$ cat config.mk
export PLATFORM = asap7
export DESIGN_NAME = ifetch
export DESIGN_NICKNAME = d
export VERILOG_FILES = /design/src/rtl/ifetch_pkg.sv /design/src/rtl/ifetch_icache.sv /design/src/rtl/ifetch.sv
export SDC_FILE = /design/constraint.sdc
export NUM_CORES = 1
export LEC_CHECK = 0
export BUFFER_PORTS_ARGS = -buffer_cell BUFx2_ASAP7_75t_R
export CAP_MARGIN = 40
export CORE_MARGIN = 2
export CORE_UTILIZATION = 25
export CORNER = WC
export DETAILED_ROUTE_END_ITERATION = 6
export PLACE_DENSITY = 0.44
export SKIP_CTS_REPAIR_TIMING = 1
export SYNTH_ARGS = -nofsm -noshare
export SYNTH_HDL_FRONTEND = slang
export SYNTH_SLANG_ARGS = --single-unit
export TNS_END_PERCENT = 100
$ cat constraint.sdc
# times in ps, capacitances in fF
create_clock -name clk_in -period 670 [get_ports clk_in]
set_input_delay 100.5 -clock clk_in [delete_from_list [all_inputs] [get_ports clk_in]]
set_output_delay 100.5 -clock clk_in [all_outputs]
set_load 2 [all_outputs]
$ cat src/rtl/ifetch_pkg.sv
// Shared widths, fetch FSM encoding and PC helpers for the instruction fetch unit.
`ifndef IDWidth
`define IDWidth 32
`endif
`ifndef AddressWidth
`define AddressWidth 32
`endif

package ifetch_pkg;

    typedef enum logic [1:0] {
        IF_IDLE = 2'd0,
        IF_BUSY = 2'd1,
        IF_DROP = 2'd2
    } if_state_e;

    localparam logic [`AddressWidth-1:0] PC_STEP = `AddressWidth'(4);

    function automatic logic [`AddressWidth-1:0] align_pc(input logic [`AddressWidth-1:0] pc);
        return {pc[`AddressWidth-1:2], 2'b00};
    endfunction

endpackage

$ cat src/rtl/ifetch_icache.sv
// Direct-mapped instruction cache: word-indexed valid/tag/data arrays with
// combinational lookup and a single synchronous fill port.
`ifndef IDWidth
`define IDWidth 32
`endif
`ifndef AddressWidth
`define AddressWidth 32
`endif

module ifetch_icache #(
    parameter int LINES = 64
) (
    input  logic                      clk_in,
    input  logic                      rst_n_in,
    input  logic [`AddressWidth-3:0]  lookup_word_i,
    output logic                      hit_o,
    output logic [`IDWidth-1:0]       data_o,
    input  logic                      fill_en_i,
    input  logic [`AddressWidth-3:0]  fill_word_i,
    input  logic [`IDWidth-1:0]       fill_data_i
);

    localparam int IW = $clog2(LINES);
    localparam int TW = `AddressWidth - 2 - IW;

    logic [LINES-1:0]    valid_q;
    logic [TW-1:0]       tag_q  [LINES];
    logic [`IDWidth-1:0] data_q [LINES];

    logic [IW-1:0] lk_idx;
    logic [IW-1:0] fl_idx;

    assign lk_idx = lookup_word_i[IW-1:0];
    assign fl_idx = fill_word_i[IW-1:0];

    assign hit_o  = valid_q[lk_idx] && (tag_q[lk_idx] == lookup_word_i[`AddressWidth-3:IW]);
    assign data_o = data_q[lk_idx];

    always_ff @(posedge clk_in or negedge rst_n_in) begin
        if (!rst_n_in) begin
            valid_q <= '0;
        end else if (fill_en_i) begin
            valid_q[fl_idx] <= 1'b1;
        end
    end

    // NOTE: tag/data arrays carry no reset; the valid bits alone qualify them,
    // so they stay plain RAM instead of a wide reset flop bank.
    always_ff @(posedge clk_in) begin
        if (fill_en_i) begin
            tag_q[fl_idx]  <= fill_word_i[`AddressWidth-3:IW];
            data_q[fl_idx] <= fill_data_i;
        end
    end

endmodule

$ cat src/rtl/ifetch.sv
// Instruction fetch unit: PC, memory request FSM and instruction queue push.
// Define IF_ICACHE_EN to serve fetches from the direct-mapped ifetch_icache.
`ifndef IDWidth
`define IDWidth 32
`endif
`ifndef AddressWidth
`define AddressWidth 32
`endif

module ifetch
    import ifetch_pkg::*;
#(
    parameter logic [`AddressWidth-1:0] RESET_PC     = 32'h0,
    parameter int                       ICACHE_LINES = 64
) (
    input  logic                      clk_in,
    input  logic                      rst_n_in,
    input  logic                      rdy_in,
    output logic                      if_instqueue_en_out,
    output logic [`IDWidth-1:0]       if_instqueue_inst_out,
    output logic [`AddressWidth-1:0]  if_instqueue_pc_out,
    input  logic                      instqueue_if_rdy_in,
    output logic                      if_mem_en_out,
    output logic [`AddressWidth-1:0]  if_mem_addr_out,
    input  logic                      mem_if_valid_in,
    input  logic [`IDWidth-1:0]       mem_if_data_in,
    input  logic                      rob_if_rst_in,
    input  logic [`AddressWidth-1:0]  rob_if_pc_in,
    input  logic                      decoder_if_rst_in,
    input  logic [`AddressWidth-1:0]  decoder_if_pc_in,
    input  logic                      bp_if_rst_in,
    input  logic [`AddressWidth-1:0]  bp_if_pc_in
);

    if_state_e               state_q, state_d;
    logic [`AddressWidth-1:0] pc_q, pc_d;
    logic                     push_en_q, push_en_d;
    logic [`IDWidth-1:0]      push_inst_q, push_inst_d;
    logic [`AddressWidth-1:0] push_pc_q, push_pc_d;
    logic                     mem_en_q, mem_en_d;
    logic [`AddressWidth-1:0] mem_addr_q, mem_addr_d;

    logic                     flush;
    logic [`AddressWidth-1:0] flush_target;
    logic                     hit;
    logic [`IDWidth-1:0]      hit_data;

`ifdef IF_ICACHE_EN
    // Every response fills, including stale ones being discarded in DROP.
    logic fill_en;
    assign fill_en = rdy_in && mem_en_q && mem_if_valid_in;

    ifetch_icache #(
        .LINES (ICACHE_LINES)
    ) u_icache (
        .clk_in        (clk_in),
        .rst_n_in      (rst_n_in),
        .lookup_word_i (pc_q[`AddressWidth-1:2]),
        .hit_o         (hit),
        .data_o        (hit_data),
        .fill_en_i     (fill_en),
        .fill_word_i   (mem_addr_q[`AddressWidth-1:2]),
        .fill_data_i   (mem_if_data_in)
    );
`else
    logic [31:0] unused_icache_lines;
    assign unused_icache_lines = ICACHE_LINES;
    assign hit      = 1'b0;
    assign hit_data = '0;
`endif

    always_comb begin
        flush = rdy_in && (rob_if_rst_in || decoder_if_rst_in || bp_if_rst_in);
        if (rob_if_rst_in)          flush_target = rob_if_pc_in;
        else if (decoder_if_rst_in) flush_target = decoder_if_pc_in;
        else                        flush_target = bp_if_pc_in;
    end

    // NOTE: every next-state signal takes its hold value first, so no path
    // through this block can leave one unassigned and infer a latch.
    always_comb begin
        state_d     = state_q;
        pc_d        = pc_q;
        push_en_d   = push_en_q;
        push_inst_d = push_inst_q;
        push_pc_d   = push_pc_q;
        mem_en_d    = mem_en_q;
        mem_addr_d  = mem_addr_q;

        if (rdy_in) begin
            push_en_d = 1'b0;
            if (flush) begin
                pc_d = align_pc(flush_target);
                if (state_q != IF_IDLE) begin
                    // Memory cannot abort: keep requesting until the stale word arrives.
                    if (mem_if_valid_in) begin
                        mem_en_d = 1'b0;
                        state_d  = IF_IDLE;
                    end else begin
                        state_d  = IF_DROP;
                    end
                end
            end else begin
                unique case (state_q)
                    IF_IDLE: begin
                        if (instqueue_if_rdy_in && !push_en_q) begin
                            if (hit) begin
                                push_en_d   = 1'b1;
                                push_inst_d = hit_data;
                                push_pc_d   = pc_q;
                                pc_d        = pc_q + PC_STEP;
                            end else begin
                                mem_en_d    = 1'b1;
                                mem_addr_d  = pc_q;
                                state_d     = IF_BUSY;
                            end
                        end
                    end
                    IF_BUSY: begin
                        if (mem_if_valid_in) begin
                            push_en_d   = 1'b1;
                            push_inst_d = mem_if_data_in;
                            push_pc_d   = pc_q;
                            pc_d        = pc_q + PC_STEP;
                            mem_en_d    = 1'b0;
                            state_d     = IF_IDLE;
                        end
                    end
                    IF_DROP: begin
                        if (mem_if_valid_in) begin
                            mem_en_d = 1'b0;
                            state_d  = IF_IDLE;
                        end
                    end
                    default: state_d = IF_IDLE;
                endcase
            end
        end
    end

    // NOTE: sequential state uses non-blocking assignment so every register
    // samples the pre-edge values regardless of statement order.
    always_ff @(posedge clk_in or negedge rst_n_in) begin
        if (!rst_n_in) begin
            state_q     <= IF_IDLE;
            pc_q        <= RESET_PC;
            push_en_q   <= 1'b0;
            push_inst_q <= '0;
            push_pc_q   <= '0;
            mem_en_q    <= 1'b0;
            mem_addr_q  <= '0;
        end else begin
            state_q     <= state_d;
            pc_q        <= pc_d;
            push_en_q   <= push_en_d;
            push_inst_q <= push_inst_d;
            push_pc_q   <= push_pc_d;
            mem_en_q    <= mem_en_d;
            mem_addr_q  <= mem_addr_d;
        end
    end

    assign if_instqueue_en_out   = push_en_q;
    assign if_instqueue_inst_out = push_inst_q;
    assign if_instqueue_pc_out   = push_pc_q;
    assign if_mem_en_out         = mem_en_q;
    assign if_mem_addr_out       = mem_addr_q;

endmodule

# Word level (Yosys, flattened, before mapping)

Index checks and enable logic that the tools add are counted.
Widths: inputs -> output; s select.

Output and inout bits: 98
Word-level logic and storage cells: 49
Bits of input ports: 136
Register bits: 132

Muxes and demuxes: 19
Equal/unequal tests: 5
Bitwise operators: 1
Reduce and logical (&&, ||, !) cells: 16
Add/subtract/negate cells: 1

Operators with widths:

| operator              | number |
|---|---|
| $mux 32               | 5 |
| $add 32x3->32 const B | 1 |
| $reduce_and 4->1      | 4 |
| $mux 2                | 5 |
| $mux 1                | 7 |
| $reduce_bool 2->1     | 3 |
| $pmux 2 s2            | 1 |
| $ne 3x1->1 const B    | 1 |
| $ne 3x3->1 const B    | 1 |
| $reduce_and 3->1      | 1 |
| $reduce_bool 3->1     | 1 |
| $eq 2x1->1 const B    | 1 |
| $eq 2x2->1 const B    | 1 |
| $logic_and 1x1->1     | 2 |
| $logic_not 2->1       | 1 |
| $logic_or 1x1->1      | 2 |
| $ne 2x1->1 const B    | 1 |
| $pmux 1 s2            | 1 |
| $reduce_or 2->1       | 1 |
| $logic_not 1->1       | 1 |
| $not 1->1             | 1 |

# Logic depth before layout (Yosys ltp)

Gate-level depths: netlist of the first run.

Word-level depth: 5
Mapped depth: 8

# Least setup slack after synthesis of the first run

No wires, ideal clock.

Path kind: register -> register
Start point: register pc_q[13]
End point: register pc_q[28]
Required time: 659.4 ps
Arrival time: 476.6 ps
Slack: 182.9 ps
Period minus slack after synthesis: 487.1 ps
Setup time: 10.6 ps
Path buffers: 2
Cell stages (with the launch flop): 8
Path through: DFFASRHQNx1 -> OR4x1 -> OR4x1 -> BUFx6f -> OR3x1 -> OR4x1 -> OA211x2 -> BUFx6f

Longest elaborated chain between the ends: 4

Ends and longest elaborated chain:

| item                     | RTL line      | RTL |
|---|---|---|
| start: declaration       | ifetch.sv:36  | `` logic [`AddressWidth-1:0] pc_q, pc_d; `` |
| start signal: assignment | ifetch.sv:154 | `pc_q <= pc_d;` |
| $add 32x3->32            | ifetch.sv:124 | `pc_d = pc_q + PC_STEP;` |
| $mux 32                  | ifetch.sv:120 | `if (mem_if_valid_in) begin` |
| $mux 32                  | ifetch.sv:104 | `unique case (state_q)` |
| $mux 32                  | ifetch.sv:92  | `if (flush) begin` |

Every way passes these cells. The select of a mux whose other input is x is not followed.
A chain may end at the register's enable or synchronous reset.

# Worst setup path after layout of the first run

Start point: register pc_q[11]
End point: register pc_q[26]

Same word-level chain as after synthesis.

==> out/summary.md, run 1 <==
* **clock period minus final worst setup slack** 531.3 ps
* **fraction of power consumed by the clock network** 25.8%
* **number of search-and-repair iterations in the first detailed-routing pass** 4
* **top post-synthesis cells by area** DFFASRHQNx1_ASAP7_75t_R (47%), AO21x1_ASAP7_75t_R (7.8%), OA21x2_ASAP7_75t_R (6.4%)
* **overall die height** 24.15 um
* **synthesized-area fraction occupied by and/or/nand/nor cells** 19.87%
* **count of yosys warnings during synthesis** 1
* **number of cells on the worst hold path** 3
* **clock tree from TritonCTS** done
* **Die Wd** 24.15 um
* **max_cap viols** 0
* **final routed wirelength across all metal layers** 3.027 mm
* **Final Max Tran Viols** 0
* **vias in the first global route** 7,064
* **clock network latency to the later pin of the worst-skew pair** 125 ps
* **Rel. slew slack** 11.02%
* **Non-Filler Cell Area, Final** 129.2 um^2
* **sequential fraction of the synthesis area** 47.04%
* **global-route wire length before repair** 4.403 mm
* **top fanout value on the critical path** 10
* **layout cell share with drive strength beyond 1** 40.88%
* **Synth async-reset ratio** 100.0%
* **number of core rows** 74
* **class of the worst hold path** primary input to flip-flop
* **CTS clock-pin slew for the worst setup and hold paths** 23 ps
* **Worst EP required** 763 ps
* **area leader, netlist** DFFASRHQNx1_ASAP7_75t_R
* **total leakage power** 1203 nW
* **actual transition at the worst max-transition pin** 284.7 ps
* **overall die area** 583.4 um^2
* **RSZ-0062 raised after global routing** false
* **slack of the worst reg-to-reg path** 139 ps
* **Int Power** 0.4651 mW
* **most frequent cell after synthesis** DFFASRHQNx1_ASAP7_75t_R
* **adder-cell share of the synthesized area** 0%
* **arrival time reported for the critical path endpoint** 624 ps
* **reg-to-reg critical path startpoint** pc_q[11]
* **Post-layout nets** 1,209
* **Final Hold Violating Endpoints** 0
* **count of boundary I/O pins** 234
* **cts bufs inserted** 17
* **syn_area_per_cell** 0.1354 um^2
* **Clock Root Buffer** BUFx4_ASAP7_75t_R
* **period utilisation layout** 79.30%
* **maximum level of the CTS H-tree** 4
* **detailed-route vias per instance** 6.259
* **overall fraction of global-route tracks in use** 6.157%
* **Final setup viols** 0
* **parity-gate share of the synthesized area counting xor and xnor cells** 2.527%
* **residual overflow from global routing** 0
* **number of instances in the synthesized netlist** 750
* **average routed wire per standard cell** 2.453 um
* **starting density of the core** 25.30%
* **switching part of the total** 32.14%
* **pin count of the biggest net entering global routing** 73
* **main combinational cell family by area after synthesis** compound AO/OA/AOI/OAI gates
* **vias post-DR** 7,724
* **top post-synthesis cells by count** DFFASRHQNx1_ASAP7_75t_R (126), INVx1_ASAP7_75t_R (115), AO21x1_ASAP7_75t_R (91), NAND2x1_ASAP7_75t_R (71), OA21x2_ASAP7_75t_R (64)
* **final design utilization** 32.19%
* **run status** finished clean
* **crit path capture type** flip-flop
* **number of remaining DRC errors** 0
* **Worst Reg-to-Reg Cells** 5
* **Final Power** 0.6872 mW
* **Iter 0 DRT Violations** 86
* **half-perimeter wire length of the detailed placement result** 2.391 mm
* **Routed Antenna Nets** 0
* **worst hold-check slack** 10.81 ps
* **number of clock sinks** 126
* **power dissipated by switching net loads** 0.2208 mW
* **largest clock skew in the final design** 8.065 ps
* **area of the placeable core** 401.4 um^2
* **end of the worst register-to-register path** pc_q[26]
* **proportion of netlist area held by the largest area contributor** 47.04%
* **share of power burned in combinational logic** 35.7%
* **Main synth FF type** DFFASRHQNx1_ASAP7_75t_R
* **register bit total from synthesis** 126
* **maximum clock frequency** 1882 MHz
* **Layout fillers** 2,063
* **sort of element at the start of the critical path** flip-flop
* **Power per Cell Area** 5320 mW/mm^2
* **worst supply voltage drop on vdd** 1658 uV
* **number of distinct library cell variants in the gate-level netlist after synthesis** 32
* **launch instance of the worst min-delay path** rob_if_pc_in[23]
* **deepest clock path buffer count** 2
* **number of I/O port buffers** 223
* **placed cell area** 124.2 um^2
* **share of total power in sequential cells** 38.5%
* **number of antenna repair diodes** 0
* **cell area after synthesis** 101.6 um^2
* **P&R area growth vs syn** 27.21%
* **Placer Congestion** 0.5484
* **Worst Hold Path EP** pc_q[23]
* **fraction of the mapped netlist area in compound gates** 20.78%
* **start-to-end type of the worst setup path** flip-flop to flip-flop
* **sum of negative setup slack** 0 ps
-- worst max-delay path by stage --
stage | end | depth (start not counted) | slack, ps | start
global placement | pc_q[4] | 7 | 132 | rdy_in
finish | pc_q[26] | 5 | 139 | pc_q[11]
floorplan | pc_q[28] | 7 | 183 | pc_q[13]
global route | if_instqueue_inst_out[14] | 5 | 128 | state_q[0]
detailed placement | pc_q[4] | 7 | 131 | rdy_in
CTS | pc_q[26] | 5 | 142 | pc_q[11]
-- state kept, by name, indices dropped and copies added, names as in the netlist --
register	cells
pc_q	30
if_mem_en_out	1
if_instqueue_inst_out	32
if_mem_addr_out	30
if_instqueue_pc_out	30
state_q	2
if_instqueue_en_out	1
-- cells in the final DEF (no fill, tap or decap), drive strengths merged, types with 8 or more instances in the layout --
master	n
INV	124
TIEHI	126
OA211	29
DFFASRHQN	126
OAI21	8
OA21	64
AND3	35
OR3	19
AO21	91
NAND2	71
XOR2	12
OR2	21
OR4	26
BUF	261
AND2	34
-- per-layer routing --
| metal | wire (um) | up-vias | global-route usage, % | part of all wire [%] |
|---|---|---|---|---|
| M3 | 1261 | 404 | 10.87 | 42 |
| M6 | 0 | 0 | 0 | 0 |
| M2 | 1253 | 4197 | 13.36 | 41 |
| M7 | 0 | - | 0 | 0 |
| M4 | 336 | 142 | 3.767 | 11 |
| M1 | - | 2979 | - | - |
| M5 | 176 | 2 | 2.525 | 5.8 |
-- worst max-delay path, stage by stage, from the launching register on --
cell	delay [ps]
DFFASRHQNx1_ASAP7_75t_R	136
OR4x1_ASAP7_75t_R	82
OR4x1_ASAP7_75t_R	106
OR4x2_ASAP7_75t_R	89
XOR2x2_ASAP7_75t_R	55
AO21x1_ASAP7_75t_R	27
-- cells by family after synthesis --
kind of cell | after synthesis
AND/OR/NAND/NOR | 222
AO/OA/AOI/OAI | 207
buffers and inverters | 177
flip-flops | 126
XOR/XNOR | 16
other | 2
-- through the flow --
stage | worst slack, ps | instances
after floorplan | 182.9 | 878
after global placement | 132.4 | 1201
after detailed placement | 131.2 | 1201
after CTS | 141.9 | 1233
after global routing | 128.1 | 1234
final | 138.7 | 1234
-- final cells by class --
class | instances | area, um^2 | share of cell area (%)
clock buffer | 23 | 4.214 | 3.262
clock inverter | 9 | 0.7144 | 0.5530
inverter | 115 | 5.030 | 3.894
multi-input combinational | 445 | 43.84 | 33.94
sequential | 126 | 47.76 | 36.98
tap | 148 | 4.316 | 3.341
tie | 130 | 5.686 | 4.402
timing repair buffer | 238 | 17.61 | 13.63
-- power by group through the flow --
stage               clock, mW  combinational (mW)  sequential [mW]
finish                  0.177               0.246            0.265
floorplan                   0               0.165            0.260
global placement            0               0.251            0.268
global route            0.188               0.263            0.268
detailed placement          0               0.252            0.269
CTS                     0.181               0.252            0.265
Note: power is estimated with default switching activity, not from simulation.
==> inputs of run 2 (changes only) <==
clock period = 490 ps   (was 670 ps; I/O delays follow)
==> run 2 against run 1 <==
  * Global-route usage rose by 0.084 points
  * Sequential cell count is the same
  * Critical path depth is the same
  * Sequential power rose by 32%
  * First-iteration DRC count grew 71%
  * Die area did not move
  * Clock-buffer cell count is 2 higher
  * Critical path type unchanged
  * Largest cell class unchanged
  * Largest power group is now combinational cells
==> out/summary.md, run 2 (synthesis results as in run 1) <==
* **area of the placeable core** 401.4 um^2, unchanged
* **last element of the critical path** pc_q[30], was pc_q[26]
* **run status** finished clean, unchanged
* **Post-layout nets** 1,286, was 1,209
* **number of search-and-repair iterations in the first detailed-routing pass** 4, unchanged
* **sort of element at the start of the critical path** flip-flop, unchanged
* **clock network latency to the later pin of the worst-skew pair** 125 ps, about the same
* **number of antenna repair diodes** 0, unchanged
* **clock period minus final worst setup slack** 466.5 ps, was 531.3 ps
* **layout cell share with drive strength beyond 1** 44.80%, was 40.88%
* **Worst EP required** 582 ps, was 763 ps
* **cts bufs inserted** 17, unchanged
* **vias post-DR** 8,118, was 7,724
* **critical path, cell by cell** OR4x1, OR4x2, OR4x1, XOR2x2, AO21x1, was OR4x1, OR4x1, OR4x2, XOR2x2, AO21x1
* **maximum clock frequency** 2144 MHz, was 1882 MHz
* **worst setup path startpoint** pc_q[15], was pc_q[11]
* **pin count of the biggest net entering global routing** 66, was 73
* **maximum single-stage delay on the critical path** 122 ps, was 136 ps
* **Routed Antenna Nets** 0, unchanged
* **deepest clock path buffer count** 2, unchanged
* **average routed wire per standard cell** 2.365 um, was 2.453 um
* **overall fraction of global-route tracks in use** 6.240%, was 6.157%
* **Final Hold Violating Endpoints** 0, unchanged
* **arrival time reported for the critical path endpoint** 558 ps, was 624 ps
* **global-route wire length before repair** 4.491 mm, was 4.403 mm
* **reg-to-reg critical path startpoint** pc_q[15], was pc_q[11]
* **overall die area** 583.4 um^2, unchanged
* **Worst path most repeated cell** OR4x1_ASAP7_75t_R, unchanged
* **P&R area growth vs syn** 33.47%, was 27.21%
* **residual overflow from global routing** 0, unchanged
* **Final Max Tran Viols** 0, unchanged
* **Worst Reg-to-Reg Cells** 5, unchanged
* **slack of the worst reg-to-reg path** 24 ps, was 139 ps
* **end of the worst register-to-register path** pc_q[30], was pc_q[26]
* **sum of negative setup slack** 0 ps, unchanged
* **most used cells in the layout excluding fill and tap cells** BUFx2_ASAP7_75t_R (302), DFFASRHQNx1_ASAP7_75t_R (126), TIEHIx1_ASAP7_75t_R (126), was BUFx2_ASAP7_75t_R (232), DFFASRHQNx1_ASAP7_75t_R (126), TIEHIx1_ASAP7_75t_R (126)
* **most frequent standard cell in the layout excluding fill and tap cells** BUFx2_ASAP7_75t_R, unchanged
* **total leakage power** 1312 nW, was 1203 nW
* **number of core rows** 74, unchanged
* **half-perimeter wire length of the detailed placement result** 2.472 mm, was 2.391 mm
* **Iter 0 DRT Violations** 147, was 86
* **detailed-route vias per instance** 6.192, was 6.259
* **number of I/O port buffers** 223, unchanged
* **CTS clock-pin slew for the worst setup and hold paths** 23 ps, about the same
* **max reg flops** 32, unchanged
* **Placer Congestion** 0.5557, was 0.5484
* **number of remaining DRC errors** 0, unchanged
* **Rel. slew slack** 31.44%, was 11.02%
* **overall die height** 24.15 um, unchanged
* **slowest cell on the critical path** DFFASRHQNx1_ASAP7_75t_R, unchanged
* **Power per Cell Area** 7115 mW/mm^2, was 5320 mW/mm^2
* **RSZ-0062 raised after global routing** false, unchanged
* **Die Wd** 24.15 um, unchanged
* **count of boundary I/O pins** 234, unchanged
* **starting density of the core** 25.30%, unchanged
* **start-to-end type of the worst setup path** flip-flop to flip-flop, unchanged
* **worst supply voltage drop on vdd** 1878 uV, was 1658 uV
* **largest clock skew in the final design** 9.270 ps, was 8.065 ps
* **number of clock sinks** 126, unchanged
* **Final setup viols** 0, unchanged
* **clock tree from TritonCTS** done, unchanged
* **vias in the first global route** 7,269, was 7,064
* **maximum level of the CTS H-tree** 4, unchanged
* **class of the worst hold path** primary input to flip-flop, unchanged
* **final routed wirelength across all metal layers** 3.100 mm, was 3.027 mm
* **actual transition at the worst max-transition pin** 219.4 ps, was 284.7 ps
* **crit path capture type** flip-flop, unchanged
* **top fanout value on the critical path** 7, was 10
* **Final Power** 0.9643 mW, was 0.6872 mW
* **Clock Root Buffer** BUFx4_ASAP7_75t_R, unchanged
* **period utilisation layout** 95.20%, was 79.30%
* **max_cap viols** 0, unchanged
run 2: layout make-up:
cell class,instances,area [um^2]
clock buffer,25,4.607
clock inverter,7,0.5686
fill,2102,265.8
inverter,115,5.030
multi-input combinational,445,43.84
sequential,126,47.76
tap,148,4.316
tie,130,5.686
timing repair buffer,315,23.72
run 2: stage by stage:
step | hold slack, ps | worst slack (ps) | cell area (um^2) | utilization [%] | instances
floorplan | 45.25 | 2.868 | 107.1 | - | 878
global placement | 102.0 | 13.11 | 127.6 | 31.79 | 1241
detailed placement | 102.0 | 11.73 | 127.6 | 31.79 | 1241
CTS | -22.28 | 22.98 | 132.8 | 33.08 | 1273
global route | 0.3332 | 14.35 | 135.5 | 33.77 | 1311
finish | 7.068 | 23.51 | 135.5 | 33.77 | 1311
run 2: worst max-delay path, delay by kind of cell, from the launching register on:
kind / cells / cell delay, ps
DFF: 1 / 122
xor gates and xnor gates: 1 / 57
AOI/OAI and AO/OA: 1 / 27
and+or+nand+nor: 3 / 228
run 2: where the power goes:
group / switching, mW / internal [mW] / leakage, nW
clock: 0.0986 / 0.155 / 102
combinational: 0.181 / 0.177 / 916
sequential: 0.0263 / 0.325 / 294
total: 0.306 / 0.657 / 1310
run 2: layer usage:
metal / wire length, um / global-route usage [%] / part of all wire (%)
M4: 354 / 3.905 / 11
M2: 1285 / 13.91 / 41
M7: 0 / 0 / 0
M3: 1315 / 10.84 / 42
M6: 0 / 0 / 0
M5: 145 / 2.281 / 4.7
run 2: worst min path at each step:
stage,to,start,cells past startpoint
after floorplan,if_instqueue_en_out,rst_n_in,0
after global placement,if_instqueue_inst_out[4],if_instqueue_inst_out[4],2
after detailed placement,if_instqueue_inst_out[10],if_instqueue_inst_out[10],2
after CTS,pc_q[23],rob_if_pc_in[23],3
after global routing,pc_q[23],rob_if_pc_in[23],4
final,pc_q[23],rob_if_pc_in[23],4
==> inputs of run 3 (changes only) <==
CORE_UTILIZATION = 35   (was 25)
CTS_CLUSTER_DIAMETER = 20   (was not set)
PLACE_DENSITY = 0.57   (was 0.44)
==> run 3 against run 2 <==
  * Largest power group unchanged
  * Worst hold slack better by 0.27 ps
  * First-iteration DRC count is 61% higher
  * Largest cell class unchanged
  * Global-route usage is 1.3 points higher
  * Clock-buffer cell count is 3 higher
  * Sequential share of layout area is 0.27 points higher
  * Clock skew is 2.2 ps lower
  * Register-to-register slack worse by 13 ps
  * Routed wire length is 11% lower
  * Clock power hardly changed
  * Fmax is 2.8% lower
  * Critical path depth stayed put
==> out/summary.md, run 3 (synthesis results as in run 1) <==
* **number of remaining DRC errors** 0, unchanged
* **Final setup viols** 0, unchanged
* **arrival time reported for the critical path endpoint** 569 ps, was 558 ps
* **residual overflow from global routing** 0, unchanged
* **Layout fillers** 1,582, was 2,102
* **total leakage power** 1308 nW, was 1312 nW
* **Die Wd** 21.03 um, was 24.15 um
* **footprint of the multi-input gates** 43.84 um^2, unchanged
* **global-route wire length before repair** 4.104 mm, was 4.491 mm
* **cts bufs inserted** 17, unchanged
* **layout cell share with drive strength beyond 1** 44.42%, was 44.80%
* **area of the placeable core** 283.8 um^2, was 401.4 um^2
* **detailed-route vias per instance** 6.317, was 6.192
* **global-route layer with the greatest usage** M2, unchanged
* **average routed wire per standard cell** 2.169 um, was 2.365 um
* **most frequent standard cell in the layout excluding fill and tap cells** BUFx2_ASAP7_75t_R, unchanged
* **overall die height** 21.03 um, was 24.15 um
* **number of antenna repair diodes** 0, unchanged
* **run status** finished clean, unchanged
* **Iter 0 DRT Violations** 237, was 147
* **clock period minus final worst setup slack** 479.7 ps, was 466.5 ps
* **clock tree from TritonCTS** done, unchanged
* **maximum level of the CTS H-tree** 4, unchanged
* **RSZ-0062 raised after global routing** false, unchanged
* **M3 layer usage reported by global route** 13.08%, was 10.84%
* **placed cell area** 126.5 um^2, was 127.6 um^2
* **Rel. slew slack** 35.31%, was 31.44%
* **largest clock skew in the final design** 7.076 ps, was 9.270 ps
* **start-to-end type of the worst setup path** flip-flop to flip-flop, unchanged
* **P&R area growth vs syn** 32.45%, was 33.47%
* **Routed Antenna Nets** 0, unchanged
* **max reg flops** 32, unchanged
* **clock network latency to the later pin of the worst-skew pair** 122 ps, was 125 ps
* **Final Hold Violating Endpoints** 0, unchanged
* **total area of sequential cells** 47.76 um^2, unchanged
* **vias in the first global route** 7,088, was 7,269
* **Placer Congestion** 0.5548, was 0.5557
* **count of boundary I/O pins** 234, unchanged
* **half-perimeter wire length of the detailed placement result** 2.199 mm, was 2.472 mm
* **class of the worst hold path** primary input to flip-flop, unchanged
* **crit path capture type** flip-flop, unchanged
* **max_cap viols** 0, unchanged
* **Worst EP required** 580 ps, was 582 ps
* **vias post-DR** 8,079, was 8,118
* **final routed wirelength across all metal layers** 2.774 mm, was 3.100 mm
* **maximum clock frequency** 2085 MHz, was 2144 MHz
* **CTS clock-pin slew for the worst setup and hold paths** 21 ps, was 23 ps
* **overall die area** 442.4 um^2, was 583.4 um^2
* **Clock Root Buffer** BUFx4_ASAP7_75t_R, unchanged
* **starting density of the core** 35.78%, was 25.30%
* **overall fraction of global-route tracks in use** 7.516%, was 6.240%
* **number of I/O port buffers** 223, unchanged
* **top fanout value on the critical path** 10, was 7
* **pin count of the biggest net entering global routing** 66, unchanged
* **number of search-and-repair iterations in the first detailed-routing pass** 3, was 4
* **Power per Cell Area** 7153 mW/mm^2, was 7115 mW/mm^2
* **actual transition at the worst max-transition pin** 207.0 ps, was 219.4 ps
* **Post-layout nets** 1,279, was 1,286
* **Final Max Tran Viols** 0, unchanged
* **M4 routing resource usage after global routing** 4.666%, was 3.905%
* **M2 Usage GRT** 16.42%, was 13.91%
* **sort of element at the start of the critical path** flip-flop, unchanged
* **Non-Filler Cell Area, Final** 134.5 um^2, was 135.5 um^2
* **sum of negative setup slack** 0 ps, unchanged
* **most used cells in the layout excluding fill and tap cells** BUFx2_ASAP7_75t_R (297), DFFASRHQNx1_ASAP7_75t_R (126), TIEHIx1_ASAP7_75t_R (126), was BUFx2_ASAP7_75t_R (302), DFFASRHQNx1_ASAP7_75t_R (126), TIEHIx1_ASAP7_75t_R (126)
* **period utilisation layout** 97.90%, was 95.20%
* **deepest clock path buffer count** 2, unchanged
* **worst supply voltage drop on vdd** 2552 uV, was 1878 uV
* **number of clock sinks** 126, unchanged
* **number of core rows** 62, was 74
==> run 3: cell types whose count changed in the layout (fill, tap and decap cells not counted), sizes merged <==
| cell | before | now |
|---|---|---|
| INV | 122 | 118 |
| BUF | 340 | 336 |
==> run 3: power breakdown <==
part | internal [mW] | total (mW) | switching [mW]
Combinational | 0.177 | 0.356 | 0.178
Clock | 0.163 | 0.254 | 0.0909
Sequential | 0.325 | 0.352 | 0.0269
Total | 0.665 | 0.962 | 0.296
==> run 3: metal layers <==
metal  up-vias  wire length [um]
M1        3118                 -
M2        4306              1065
M3         493              1180
M4         160               348
M5           2               180
M6           0                 0
M7           -                 0
==> run 3: stage by stage <==
step                instances  power (mW)  util [%]  setup slack (ps)  hold slack, ps
finish                   1279      0.9621     47.39             10.30           7.341
global route             1279       1.003     47.39             4.108           1.668
CTS                      1241      0.9706     46.41             12.26          -18.68
detailed placement       1210      0.7155     44.57             15.80           101.9
global placement         1210      0.7133     44.57             15.56           101.9
floorplan                 878      0.5814         -             2.868           45.25
==> run 3: area by class of cell <==
| cell class | instances | share of cell area (%) |
|---|---|---|
| tie | 130 | 4.228 |
| sequential | 126 | 35.51 |
| multi-input combinational | 445 | 32.60 |
| clock buffer | 28 | 3.718 |
| inverter | 115 | 3.740 |
| timing repair buffer | 308 | 17.36 |
| clock inverter | 3 | 0.1626 |
| tap | 124 | 2.688 |
==> run 3: final timing paths <==
path | startpoint | slack, ps | cells past startpoint | to
min in group asynchronous | rst_n_in | 20 | 3 | if_instqueue_inst_out[17]
hold / removal | rob_if_pc_in[31] | 7 | 4 | pc_q[31]
hold reg to reg | if_instqueue_inst_out[0] | 102 | 2 | if_instqueue_inst_out[0]
max in group asynchronous | rst_n_in | 307 | 4 | pc_q[3]
setup / recovery | pc_q[13] | 10 | 5 | pc_q[26]
setup reg to reg | pc_q[13] | 10 | 5 | pc_q[26]
==> run 3: critical path, cell delays in order, from the launching register on <==
cell and delay [ps]:
DFFASRHQNx1_ASAP7_75t_R 92, OR4x1_ASAP7_75t_R 77, OR4x1_ASAP7_75t_R 106, OR4x2_ASAP7_75t_R 89
XOR2x2_ASAP7_75t_R 54, AO21x1_ASAP7_75t_R 27
